`src/rtl/iir_sched_pkg.sv`:
```
// Shared types, widths and arithmetic helpers for the time-shared IIR channel scheduler.
package iir_sched_pkg;

  localparam int unsigned DATA_W = 16;
  localparam int unsigned PROD_W = 32;
  localparam int unsigned ACC_W  = 34;

  typedef enum logic [1:0] {
    ST_IDLE = 2'd0,
    ST_CALC = 2'd1,
    ST_EMIT = 2'd2
  } state_e;

  // Bilinear coefficients for time constant T: A = 1+2T, B = 1-2T.
  function automatic logic signed [DATA_W-1:0] coef_a(input int t);
    return DATA_W'(1 + 2 * t);
  endfunction

  function automatic logic signed [DATA_W-1:0] coef_b(input int t);
    return DATA_W'(1 - 2 * t);
  endfunction

  // Clamp the full-precision accumulator into the signed 16-bit sample range.
  function automatic logic signed [DATA_W-1:0] sat16(input logic signed [ACC_W-1:0] acc);
    if (acc > 34'sd32767) begin
      return 16'sh7fff;
    end else if (acc < -34'sd32768) begin
      return 16'sh8000;
    end else begin
      return acc[DATA_W-1:0];
    end
  endfunction

endpackage

```
`src/rtl/rr_arbiter.sv`:
```
// Combinational round-robin arbiter: first requester strictly after last_grant wins.
module rr_arbiter #(
  parameter int unsigned NUM_CH = 4,
  localparam int unsigned IDX_W = $clog2(NUM_CH)
) (
  input  logic [NUM_CH-1:0] req,
  input  logic [IDX_W-1:0]  last_grant,
  output logic [NUM_CH-1:0] grant,
  output logic [IDX_W-1:0]  grant_idx
);

  logic [IDX_W-1:0] cand;
  logic             found;

  always_comb begin
    grant     = '0;
    grant_idx = '0;
    found     = 1'b0;
    cand      = '0;
    for (int unsigned i = 1; i <= NUM_CH; i++) begin
      cand = IDX_W'((32'(last_grant) + i) % NUM_CH);
      if (!found && req[cand]) begin
        found       = 1'b1;
        grant[cand] = 1'b1;
        grant_idx   = cand;
      end
    end
  end

endmodule

```
`src/rtl/iir_channel_scheduler.sv`:
```
// Shares one first-order bilinear IIR datapath across NUM_CH streams with per-channel state
// and a valid/ready result port.
module iir_channel_scheduler
  import iir_sched_pkg::*;
#(
  parameter int unsigned NUM_CH       = 4,
  parameter int          TIMECONSTANT = 9,
  localparam int unsigned IDX_W       = $clog2(NUM_CH)
) (
  input  logic                     clk_i,
  input  logic                     reset_i,
  input  logic [NUM_CH-1:0]        req_valid_i,
  input  logic [NUM_CH*DATA_W-1:0] req_data_i,
  output logic [NUM_CH-1:0]        req_ready_o,
  input  logic [NUM_CH-1:0]        clear_ch_i,
  output logic                     out_valid_o,
  output logic signed [DATA_W-1:0] out_data_o,
  output logic [IDX_W-1:0]         out_ch_o,
  input  logic                     out_ready_i,
  output logic                     busy_o
);

  localparam logic signed [DATA_W-1:0] COEF_A = coef_a(TIMECONSTANT);
  localparam logic signed [DATA_W-1:0] COEF_B = coef_b(TIMECONSTANT);

  state_e state;
  state_e state_next;

  logic [NUM_CH-1:0]        grant;
  logic [IDX_W-1:0]         grant_idx;
  logic [IDX_W-1:0]         last_grant;
  logic [IDX_W-1:0]         ch_reg;
  logic signed [DATA_W-1:0] grant_data;
  logic signed [DATA_W-1:0] x_reg;
  logic signed [DATA_W-1:0] x_prev [NUM_CH];
  logic signed [DATA_W-1:0] y_prev [NUM_CH];
  logic signed [DATA_W-1:0] x_cur;
  logic signed [DATA_W-1:0] y_cur;
  logic signed [PROD_W-1:0] prod_a;
  logic signed [PROD_W-1:0] prod_b;
  logic signed [ACC_W-1:0]  acc;
  logic signed [DATA_W-1:0] y_sat;
  logic                     accept;
  logic                     calc_wr;
  logic                     xfer;

  rr_arbiter #(.NUM_CH(NUM_CH)) u_arb (
    .req        (req_valid_i),
    .last_grant (last_grant),
    .grant      (grant),
    .grant_idx  (grant_idx)
  );

  // Select the granted channel's sample from the flattened input bus.
  always_comb begin
    grant_data = '0;
    for (int k = 0; k < NUM_CH; k++) begin
      if (grant[k]) begin
        grant_data = req_data_i[k*DATA_W +: DATA_W];
      end
    end
  end

  always_ff @(posedge clk_i) begin
    if (reset_i) begin
      state <= ST_IDLE;
    end else begin
      state <= state_next;
    end
  end

  always_comb begin
    state_next  = state;
    accept      = 1'b0;
    calc_wr     = 1'b0;
    xfer        = 1'b0;
    req_ready_o = '0;
    unique case (state)
      ST_IDLE: begin
        if (|req_valid_i) begin
          accept      = 1'b1;
          req_ready_o = grant;
          state_next  = ST_CALC;
        end
      end
      ST_CALC: begin
        calc_wr    = 1'b1;
        state_next = ST_EMIT;
      end
      ST_EMIT: begin
        if (out_valid_o && out_ready_i) begin
          xfer       = 1'b1;
          state_next = ST_IDLE;
        end
      end
      default: state_next = ST_IDLE;
    endcase
  end

  // acc = A*x - B*x_prev - y_prev at full precision, then clamp.
  assign x_cur  = x_prev[ch_reg];
  assign y_cur  = y_prev[ch_reg];
  assign prod_a = PROD_W'(COEF_A) * PROD_W'(x_reg);
  assign prod_b = PROD_W'(COEF_B) * PROD_W'(x_cur);
  assign acc    = ACC_W'(prod_a) - ACC_W'(prod_b) - ACC_W'(y_cur);
  assign y_sat  = sat16(acc);

  always_ff @(posedge clk_i) begin
    if (reset_i) begin
      x_reg       <= '0;
      ch_reg      <= '0;
      last_grant  <= IDX_W'(NUM_CH - 1);
      out_valid_o <= 1'b0;
      out_data_o  <= '0;
      out_ch_o    <= '0;
      busy_o      <= 1'b0;
    end else begin
      busy_o <= (state_next != ST_IDLE);
      if (accept) begin
        x_reg      <= grant_data;
        ch_reg     <= grant_idx;
        last_grant <= grant_idx;
      end
      if (calc_wr) begin
        out_data_o  <= y_sat;
        out_ch_o    <= ch_reg;
        out_valid_o <= 1'b1;
      end else if (xfer) begin
        out_valid_o <= 1'b0;
      end
    end
  end

  // Per-channel filter state; a clear beats a same-cycle writeback.
  always_ff @(posedge clk_i) begin
    for (int k = 0; k < NUM_CH; k++) begin
      if (reset_i || clear_ch_i[k]) begin
        x_prev[k] <= '0;
        y_prev[k] <= '0;
      end else if (calc_wr && (ch_reg == IDX_W'(k))) begin
        x_prev[k] <= x_reg;
        y_prev[k] <= y_sat;
      end
    end
  end

endmodule

```
`config.mk`:
```
export PLATFORM = asap7
export DESIGN_NAME = iir_channel_scheduler
export DESIGN_NICKNAME = d
export VERILOG_FILES = /design/src/rtl/iir_sched_pkg.sv /design/src/rtl/rr_arbiter.sv /design/src/rtl/iir_channel_scheduler.sv
export SDC_FILE = /design/constraint.sdc
export NUM_CORES = 1
export LEC_CHECK = 0
export BUFFER_PORTS_ARGS = -buffer_cell BUFx2_ASAP7_75t_R
export CORE_MARGIN = 1.2
export CORE_UTILIZATION = 60
export CORNER = BC
export DETAILED_ROUTE_END_ITERATION = 10
export PLACE_DENSITY = 0.77
export SLEW_MARGIN = 40
export SYNTH_ARGS = -nofsm -noshare
export SYNTH_HDL_FRONTEND = slang
export SYNTH_SLANG_ARGS = --single-unit
```
`constraint.sdc`:
```
# times in ps, capacitances in fF
create_clock -name clk_i -period 2000 [get_ports clk_i]
set_input_delay 300 -clock clk_i [delete_from_list [all_inputs] [get_ports clk_i]]
set_output_delay 300 -clock clk_i [all_outputs]
set_load 2 [all_outputs]
```
Word level (Yosys, flattened, before mapping)

Memories as Yosys holds them, arrays and structs flattened. A register that Yosys moved wholly into a read port is not among the register bits.
Index checks and enable logic that the tools add are counted.
W data, S select, Z words.

Equal/unequal tests: 5
Order comparisons: 10
Bitwise logic cells: 11
$mul: 2
Reduce and logical (&&, ||, !) cells: 24
Multiplexer cells: 77
Add/sub/neg operators: 6

Operator list:

| kind                    | number |
|---|---|
| $mux W16                | 14 |
| $mul A6 B16 Y22 const A | 2 |
| $mux W1                 | 38 |
| $gt A24 B16 Y1 const B  | 1 |
| $lt A24 B16 Y1 const B  | 1 |
| $mux W4                 | 6 |
| $sub A23 B16 Y24        | 1 |
| $sub A22 B22 Y23        | 1 |
| $mux W2                 | 10 |
| $logic_and A1 B1 Y1     | 12 |
| $lt A2 B3 Y1 const B    | 4 |
| $or A4 B4 Y4            | 3 |
| $bmux W1 S2             | 4 |
| $demux W1 S2            | 4 |
| $ge A2 B1 Y1 const B    | 4 |
| $or A1 B1 Y1            | 8 |
| $eq A2 B2 Y1 const B    | 3 |
| $pmux W2 S3             | 1 |
| $add A2 B1 Y2 const B   | 2 |
| $add A2 B2 Y2 const B   | 2 |
| $eq A2 B1 Y1 const B    | 2 |
| $logic_not A2 Y1        | 2 |
| $logic_or A1 B1 Y1      | 4 |
| $reduce_bool A2 Y1      | 2 |
| other kinds (2)         | 4 |

RAM bits: 128
Flip-flop bits (word level): 42
Memories kept: 2
Input bits: 75
Word-level logic and storage cells: 145

Memory list:

| name   | words | width | rd ports | clocked after Yosys merged registers in | wr ports | RTL line                    | RTL |
|---|---|---|---|---|---|---|---|
| x_prev | 4     | 16    | 1        | 1                                       | 4        | iir_channel_scheduler.sv:35 | `logic signed [DATA_W-1:0] x_prev [NUM_CH];` |
| y_prev | 4     | 16    | 1        | 1                                       | 4        | iir_channel_scheduler.sv:36 | `logic signed [DATA_W-1:0] y_prev [NUM_CH];` |

Logic depth before layout (Yosys ltp)

Gate-level depths: netlist (run 1).

Depth in word-level cells: 17
Mapped depth: 32
Gate-level depth less buffers: 25

By module

Synthesis (run 1) repeated with hierarchy kept, for this count alone.

Cells, all modules: 1,510
Area total of the unflattened synthesis: 189.423 sq um

By module, submodules not included:

| module                | instances | seq. area each (sq um) | cells an instance | area each (sq um) |
|---|---|---|---|---|
| iir_channel_scheduler | 1         | 50.155                 | 1,477             | 186.143 |
| rr_arbiter            | 1         | 0.000                  | 33                | 3.280 |

Worst setup path before layout (run 1)

OpenSTA, ideal clock, no wires.

Kind: register to register
Start: reg (tool-made name)
End: mem y_prev[2][1]
Cell stages (with the launch flop): 31
Data arrival time: 751.5 ps
Path buffers: 7
Setup slack: 1,236.1 ps
Library setup time: 12.4 ps
Required time: 1,987.6 ps
Path through: DFFHQNx1 > BUFx6f > BUFx3 > BUFx2 > BUFx2 > BUFx2 > NAND2x1 > OA211x2 > NOR2x1 > XNOR2x2 > FAx1 > FAx1 > INVx1 > FAx1 > INVx1 > FAx1 > INVx1 > FAx1 > XOR2x2 > NAND2x1 > OR3x1 > OA211x2 > OA21x2 > OA211x2 > XOR2x2 > AND5x1 > AO31x2 > BUFx6f > OA21x2 > BUFx6f > OAI22x1

RTL lines:

| element       | RTL line |
|---|---|
| end, declared | iir_channel_scheduler.sv:36 |

==> out/qor.csv, run 1 <==
stage;metric;value;unit
floorplan;die_y;20.1;um
clock_network;ctsHoldBuffers;0;
sta;tns;0;ps
grt;grtUsageTotal;12.1;%
route;viasPerCell;7.89;
sta;rsz0062_at_grt;no;
finish;fillers;1582;
worst_setup_path;setup.worst_path.class;flip-flop to flip-flop;
placement;hpwl;3090;um
worst_hold_path;holdCritStartpoint;x_prev[1][0];
grt;busiest_layer;M3;
route;drc;0;
synthesis;yosysTopAreaCell;DFFHQNx1;
route;wl;4050;um
grt;grt_util_m3;27.0;%
clock_network;cts_tree;done;
worst_setup_path;cp-start-kind;flip-flop;
worst_hold_path;hold_class;flip-flop to flip-flop;
synthesis;yosys.area_share.adder;13.2;%
sta;slew_viol_final;0;
synthesis;synth_area;188;sq um
worst_setup_path;r2r-end;out_data_o[10];
worst_setup_path;end_kind;flip-flop;
synthesis;synth.distinct_cells;40;
status;outcome;finished, final reports clean;
route;drtAntennaViolNets;0;
route;wl_per_cell;2.48;um
synthesis;synth_top_area_share;26.6;%
clock_network;cts.path.max_buffers;2;
sta;worstMarginPinSlew;182;ps
finish;reg_top3;x_prev (64), y_prev (64);
finish;design_area;196;sq um
floorplan;start_util;60.7;%
clock_network;ctsResizeCount;0;
worst_hold_path;hold_end;x_prev[1][0];
finish;final_layout_size_suffix_gt1_share;32.2;%
synthesis;synth_seq_cells;172;
run;cap_violations;0;
grt;grt_pass1_vias;12200;
synthesis;synth_comb_area_leader;compound AO/OA/AOI/OAI gates;
clock_network;clk_latency;67;ps
finish;antenna_cells;0;
synthesis;synth_xor_area_share;8.63;%
synthesis;syn_nets;1665;
finish;seq_area;50.2;sq um
worst_setup_path;cp.arrival;961;ps
worst_setup_path;worstPathRequired;2056;ps
finish;multiInputGateArea;117;sq um
sta;fmax;1100;MHz
worst_setup_path;r2r_slack;1095;ps
clock_network;cts_buffers;17;
floorplan;rows;65;
finish;syn2layout_area_growth;4.34;%
clock_network;cts-root-buf;BUFx4;
floorplan;io_pins;99;
floorplan;dieWidth;20.1;um
sta;post-route-period-util;45.3;%
placement;gp_congestion;0.589;
clock_network;cts.sinks;172;
sta;setup_viol;0;
grt;use_m2;26.4;%
worst_hold_path;holdPathStages;1;
synthesis;synth_area_leaders;DFFHQNx1 27%, FAx1 12%, OAI22x1 7.4%;
placement;port_buffers;98;
synthesis;synth_area_per_cell;0.127;sq um
floorplan;fp.coreArea;310;sq um
clock_network;cts_setup_buffers;0;
route;via_count;12900;
synthesis;syn_inst;1480;
sta;fin_crit;905;ps
route;drtIter0Drc;369;
clock_network;clk_pin_slew;13;ps
synthesis;synthSimpleGateAreaFrac;13.5;%
grt;use_m4;3.36;%
clock_network;ctsHtreeMaxLevel;4;
finish;nNetsFinal;1681;
grt;grt_max_degree;70;
worst_setup_path;crit_fanout;69;
route;firstDrtPassIters;7;
synthesis;seq_area_frac_synth;26.6;%
sta;slew_headroom;43.1;%
sta;clock_skew;8.37;ps
placement;dpl-instance-area;191;sq um
grt;grt_pass1_wl;6310;um
grt;grt_overflow;0;
floorplan;die_area;404;sq um
synthesis;synth_compound_area_share;26.8;%
synthesis;synth_warnings;1;
worst_setup_path;rr_worst_depth;24;
sta;hold_viol;0;
cells in the final DEF, fill, tap and decap left out, types with 10 or more instances in the layout:
cell,instances
AO221x1,52
AND2x2,55
NAND2x1,81
DFFHQNx1,171
BUFx2,100
FAx1,110
OR2x2,37
OAI21x1,10
INVx1,284
MAJx2,18
OAI22x1,95
OR3x1,20
AO21x1,64
NOR2x1,52
AND3x1,10
AOI21x1,17
BUFx10,16
OA21x2,53
AO22x1,26
OA211x2,73
XOR2x2,56
XNOR2x2,42
through the flow:
step	util [%]	hold WS [ps]	worst slack [ps]	std cells
6_report	63.4	35.2	1095	1634
5_1_grt	63.4	36.0	1060	1634
4_1_cts	63.4	35.4	1109	1634
3_5_place_dp	61.7	35.2	1105	1607
3_3_place_gp	61.7	35.0	1113	1607
2_1_floorplan	-	33.9	1236	1480
critical path, stage by stage, from the launching register on:
cell and delay [ps]:
DFFHQNx2 92, BUFx3 64, OA211x2 52, AO21x1 39
XNOR2x2 32, INVx1 11, FAx1 49, FAx1 39
INVx1 16, FAx1 31, INVx1 15, FAx1 30
INVx1 13, FAx1 75, XOR2x2 40, NAND2x1 19
OAI21x1 15, AO21x1 23, OR3x1 23, AO211x2 16
OA211x2 27, OR5x1 33, AND2x2 32, NOR3x1 25
AO221x1 29
cells in the mapped netlist (all sizes together):
| master | number |
|---|---|
| NAND2 | 82 |
| AND3 | 10 |
| DFFHQN | 172 |
| OA22 | 1 |
| AOI21 | 17 |
| FA | 110 |
| AO21 | 64 |
| XNOR2 | 44 |
| OA211 | 73 |
| MAJ | 18 |
| AOI211 | 3 |
| OA21 | 53 |
| OR2 | 37 |
| OR5 | 5 |
| OR4 | 7 |
| NOR2 | 52 |
| INV | 287 |
| OA222 | 2 |
| AND4 | 2 |
| XOR2 | 57 |
| AND2 | 56 |
| NOR3 | 4 |
| OAI21 | 10 |
| AO221 | 52 |
| AO22 | 26 |
| OAI22 | 95 |
| OR3 | 20 |
| AO211 | 7 |
| BUF | 109 |
| NAND3 | 3 |
| AND5 | 1 |
| AO31 | 1 |
logic make-up (layout without fill, tap and decap cells):
group           count (synthesis)  count (layout)
fa+ha+maj                     128             128
flops                         172             172
compound gates                404             404
xor+xnor                      101             101
buf+inv                       396             420
simple gates                  279             279
worst max path at each step:
stage	startpoint	endpoint	slack, ps	cells after the start
2_1_floorplan	flip-flop	y_prev[2][1]	1236	30
3_3_place_gp	flip-flop	y_prev[2][5]	1113	24
3_5_place_dp	flip-flop	y_prev[2][5]	1105	24
4_1_cts	flip-flop	y_prev[2][5]	1109	24
5_1_grt	flip-flop	out_data_o[9]	1060	25
6_report	flip-flop	out_data_o[10]	1095	24
metal layers:
metal  routed length (um)  up-vias
M7                      0        -
M6                      2        0
M5                     65        2
M4                    509       74
M3                   2160      913
M2                   1320     7234
M1                      -     4672
area by class of cell:
type	instances	share of cell area (%)
Tap cell	130	1.93
Clock buffer	23	2.47
Inverter	287	6.42
Clock inverter	4	0.163
Multi-Input combinational cell	912	59.5
Timing Repair Buffer	106	3.99
Sequential cell	172	25.5
Power of run 1 is left out: the tool's default activity adds up to more than one toggle a clock period on the data nets, which glitch-free logic cannot reach.
==> inputs of run 2 (changes only) <==
- ABC_AREA: default -> 1
- CORE_UTILIZATION: 60 -> 56
- PLACE_DENSITY: 0.77 -> 0.76
- clock period: 2000 -> 750 ps (I/O delays scaled with it)
==> out/qor.csv, run 2 <==
stage;metric;value;unit
status;outcome;finished, final reports clean;
sta;fin_crit;722;ps
placement;port_buffers;98;
synthesis;yosysTopAreaCell;DFFHQNx1;
sta;slew_viol_final;0;
run;cap_violations;0;
route;drtIter0Drc;178;
worst_setup_path;setup.worst_path.class;flip-flop to flip-flop;
sta;hold_viol;0;
sta;tns;0;ps
clock_network;clk_latency;66;ps
worst_setup_path;worstPathRequired;801;ps
synthesis;synthSimpleGateAreaFrac;15.6;%
floorplan;io_pins;99;
synthesis;synth_most_common_cell;INVx1;
finish;final_common_cell;INVx1;
route;viasPerCell;7.29;
clock_network;cts_tree;done;
synthesis;synth_seq_cells;172;
clock_network;clk_pin_slew;17;ps
worst_setup_path;r2r_slack;28;ps
worst_setup_path;crit_top_cell;INVx1;
worst_setup_path;crit_fanout;62;
sta;rsz0062_at_grt;no;
synthesis;synth_area_leaders;DFFHQNx1 27%, FAx1 12%, AO21x1 7.6%;
route;drc;0;
worst_hold_path;hold_end;x_prev[1][6];
clock_network;cts-root-buf;BUFx4;
finish;final_layout_size_suffix_gt1_share;25.0;%
finish;reg_top3;x_prev (64), y_prev (64);
worst_setup_path;slowest_delay;54;ps
synthesis;synth.top_cells.by_count;317 x INVx1, 172 x DFFHQNx1, 164 x AO21x1, 110 x FAx1, 109 x NAND2x1;
finish;final_cell_mix;317 x INVx1, 172 x DFFHQNx1, 164 x AO21x1;
sta;post-route-period-util;96.3;%
grt;grt_pass1_vias;12200;
route;wl;3860;um
sta;setup_viol;0;
route;wl_per_cell;2.16;um
floorplan;rows;67;
sta;fmax;1380;MHz
worst_setup_path;end_kind;flip-flop;
floorplan;die_area;431;sq um
grt;grtUsageTotal;11.0;%
floorplan;dieWidth;20.8;um
floorplan;die_y;20.8;um
worst_setup_path;r2r-end;y_prev[2][2];
grt;grt_max_degree;63;
route;drtAntennaViolNets;0;
synthesis;synthArstFlopShare;0;%
worst_setup_path;cp-start-kind;flip-flop;
route;routed-wl-m3;2020;um
worst_hold_path;holdPathStages;1;
worst_setup_path;cp_num_buf_inv;8;
route;via_count;13000;
synthesis;synth_compound_area_share;27.4;%
synthesis;synth_area_per_cell;0.120;sq um
synthesis;synth_area;189;sq um
clock_network;ctsHoldBuffers;0;
synthesis;synth_xor_area_share;7.81;%
sta;clock_skew;6.39;ps
clock_network;cts.sinks;172;
synthesis;yosys.area_share.adder;11.9;%
placement;gp_congestion;0.599;
route;top_layer;M5;
finish;antenna_cells;0;
placement;hpwl;2950;um
grt;grt_overflow;0;
worst_setup_path;critPathTopFamily;adder cells;
clock_network;cts.path.max_buffers;2;
placement;pre_cts_ws;5.91;ps
worst_hold_path;hold_class;flip-flop to flip-flop;
synthesis;seq_area_frac_synth;26.5;%
route;firstDrtPassIters;4;
route;wl_m2;1370;um
worst_setup_path;cp_slowest_cell;FAx1;
clock_network;ctsHtreeMaxLevel;4;
synthesis;syn_inst;1571;
worst_setup_path;rr_worst_depth;29;
floorplan;start_util;57.1;%
worst_setup_path;cp.arrival;773;ps
floorplan;fp.coreArea;331;sq um
sta;fin_ws;27.6;ps
sta;slew_headroom;40.3;%
synthesis;ys.flop_type;DFFHQNx1;
synthesis;synth_comb_area_leader;compound AO/OA/AOI/OAI gates;
grt;grt_pass1_wl;6130;um
finish;syn2layout_area_growth;7.38;%
worst_hold_path;holdCritStartpoint;x_prev[1][6];
route;routed-wl-m4;356;um
synthesis;synth.distinct_cells;38;
sta;worstMarginPinSlew;191;ps
synthesis;synth_warnings;1;
clock_network;cts_buffers;17;
finish;nNetsFinal;1819;
synthesis;synth_top_area_share;26.5;%
synthesis;syn_nets;1756;
==> run 2: changes by cell type in the layout (fill, tap and decap cells not counted), moves of 17 or more <==
cell / previous run / this run
AO21x1: 64 / 164
AO221x1: 52 / 19
AOI21x1: 17 / 59
INVx1: 284 / 317
MAJx2: 18 / 1
NAND2x1: 81 / 107
NOR2x1: 52 / 99
OA211x2: 73 / 3
OAI21x1: 10 / 86
OAI22x1: 95 / 44
OR3x1: 20 / 0
XNOR2x2: 42 / 14
XOR2x2: 56 / 77
==> run 2: stage by stage <==
| stage | area (sq um) | utilization, % | hold slack [ps] | cells |
|---|---|---|---|---|
| after floorplan | 189 | - | 33.2 | 1571 |
| after global placement | 195 | 59.0 | 33.9 | 1739 |
| after detailed placement | 196 | 59.1 | 34.4 | 1742 |
| after CTS | 202 | 61.1 | 34.5 | 1776 |
| after global routing | 203 | 61.3 | 35.4 | 1781 |
| final | 203 | 61.3 | 34.4 | 1781 |
==> run 2: kinds of logic after synthesis <==
group           count (synthesis)
fa+ha+maj                     111
compound gates                471
xor+xnor                       92
flops                         172
simple gates                  326
buf+inv                       399
==> run 2: how the worst max path moves through the flow <==
stage	to	slack, ps	depth (start not counted)
after CTS	y_prev[2][2]	13	27
final	y_prev[2][2]	28	29
after detailed placement	out_data_o[0]	6	28
after global routing	y_prev[2][2]	0.3	29
after floorplan	out_data_o[2]	16	34
after global placement	y_prev[2][0]	-4	28
==> run 2: cell type report <==
cell class                      count  area [sq um]
Clock buffer                       22          4.67
Clock inverter                     10          1.72
Fill cell                        1759           128
Inverter                          322          14.2
Multi-Input combinational cell   1000           119
Sequential cell                   172          50.2
Tap cell                          134          3.91
Timing Repair Buffer              121          9.59
==> run 2: what timing repair did <==
action                                  in CTS  in global routing
gates cloned                                 0                  0
setup buffers                                2                  5
endpoints found under the setup margin      27                 75
pin swaps                                    1                  3
resized for setup                            0                  3
==> run 2: per-layer routing <==
metal  vias to the layer above  GRT usage (%)
M7                           -              0
M6                           0              0
M5                           0           2.59
M4                         110           2.01
M3                         732           23.6
M2                        7272           24.8
M1                        4865              -
Power of run 2 is left out for the same reason.
==> inputs of run 3 (changes only) <==
- ABC_AREA: 1 -> 0
- ABC_CLOCK_PERIOD_IN_PS: default -> 750
- CORE_UTILIZATION: 56 -> 43
- PLACE_DENSITY: 0.76 -> 0.6
==> out/qor.csv, run 3 (synthesized netlist as in run 1, its figures left out) <==
stage;metric;value;unit
status;outcome;finished, final reports clean;
worst_setup_path;end_kind;flip-flop;
floorplan;fp.coreArea;428;sq um
grt;grt_overflow;0;
finish;final_layout_size_suffix_gt1_share;34.8;%
worst_setup_path;cp_slowest_cell;DFFHQNx2;
worst_setup_path;cp-start-kind;flip-flop;
worst_setup_path;setup.worst_path.class;flip-flop to flip-flop;
worst_setup_path;endpoint;y_prev[2][4];
finish;final_cell_mix;284 x INVx1, 171 x DFFHQNx1, 110 x FAx1;
worst_setup_path;cp.arrival;785;ps
grt;grt_pass1_vias;12200;
sta;fmax;1370;MHz
finish;reg_top3;x_prev (64), y_prev (64);
placement;port_buffers;98;
route;wl;4340;um
placement;hpwl;3330;um
worst_setup_path;slowest_delay;49;ps
worst_hold_path;hold_class;flip-flop to flip-flop;
sta;slew_headroom;43.7;%
floorplan;rows;76;
finish;final_util;47.7;%
clock_network;cts_tree;done;
placement;gp_congestion;0.594;
run;cap_violations;0;
route;drc;0;
finish;nNetsFinal;1734;
worst_setup_path;worstPathRequired;808;ps
clock_network;clk_latency;66;ps
worst_setup_path;r2r-end;y_prev[2][4];
clock_network;cts_buffers;17;
route;routed-wl-m4;407;um
sta;setup_viol;0;
finish;final_common_cell;INVx1;
sta;worstMarginPinSlew;180;ps
floorplan;start_util;44.0;%
worst_setup_path;rr_worst_depth;26;
route;drtAntennaViolNets;0;
sta;fin_crit;727;ps
clock_network;cts.path.max_buffers;2;
clock_network;cts.sinks;172;
sta;post-route-period-util;97.0;%
floorplan;dieWidth;23.3;um
route;viasPerCell;7.50;
finish;syn2layout_area_growth;8.32;%
route;drtIter0Drc;326;
grt;grt_max_degree;32;
sta;hold_viol;0;
route;wl_per_cell;2.53;um
route;via_count;12900;
floorplan;die_y;23.3;um
route;routed-wl-m3;2280;um
grt;grt_pass1_wl;6640;um
route;wl_m2;1570;um
route;firstDrtPassIters;4;
worst_setup_path;crit_fanout;23;
worst_setup_path;crit_top_cell;FAx1;
floorplan;io_pins;99;
finish;antenna_cells;0;
clock_network;clk_pin_slew;13;ps
sta;slew_viol_final;0;
sta;clock_skew;4.77;ps
worst_setup_path;r2r_slack;23;ps
grt;grtUsageTotal;9.80;%
clock_network;cts-root-buf;BUFx4;
floorplan;die_area;544;sq um
clock_network;ctsHtreeMaxLevel;4;
[run 3: critical path, delay by kind of cell, from the launching register on]
kind,cells,cell delay [ps]
adder cells (fa/ha/maj),5,189
AO/OA/AOI/OAI,8,175
buffers and inverters,8,148
XOR/XNOR,3,85
AND/OR/NAND/NOR,2,52
flip-flops,1,49
[run 3: through the flow]
step / worst slack (ps) / cell area [sq um] / instances / TNS, ps / hold slack [ps]
5_1_grt: -0.0915 / 204 / 1714 / -0.0915 / 36.0
6_report: 22.6 / 204 / 1714 / 0 / 35.4
2_1_floorplan: 0.999 / 188 / 1480 / 0 / 33.9
3_5_place_dp: -23.7 / 195 / 1656 / -1475 / 35.2
3_3_place_gp: -14.9 / 195 / 1656 / -806 / 34.9
4_1_cts: 4.40 / 201 / 1691 / 0 / 35.3
[run 3: what timing repair did]
action	CTS	global route
pin swaps	2	22
hold buffers	0	0
endpoints found under the hold margin	0	0
setup buffers	3	23
gates resized for setup	0	9
setup endpoints to repair	75	75
[run 3: area by class of cell]
class,instances,area [sq um]
clock buffer,22,4.67
sequential,172,50.2
clock inverter,10,1.91
multi-input combinational,912,117
inverter,287,12.6
fill,2163,224
tap,152,4.43
timing repair buffer,159,13.2
[run 3: per-layer routing]
layer | global-route usage, % | up-vias | part of all wire (%)
M1 | - | 4778 | -
M2 | 21.2 | 7365 | 36
M3 | 21.3 | 656 | 53
M4 | 3.03 | 62 | 9.4
M5 | 1.79 | 2 | 1.7
M6 | 0 | 0 | 0.023
M7 | 0 | - | 0
[run 3: worst min-delay path by stage]
stage            startpoint           end  slack [ps]  cells past startpoint
4_1_cts        x_prev[1][4]  x_prev[1][4]          35                      1
6_report       x_prev[1][0]  x_prev[1][0]          35                      1
3_5_place_dp   x_prev[1][4]  x_prev[1][4]          35                      1
3_3_place_gp   x_prev[1][4]  x_prev[1][4]          35                      1
5_1_grt        x_prev[1][5]  x_prev[1][5]          36                      1
2_1_floorplan  y_prev[2][1]  y_prev[2][1]          34                      1
Power of run 3 is left out for the same reason.
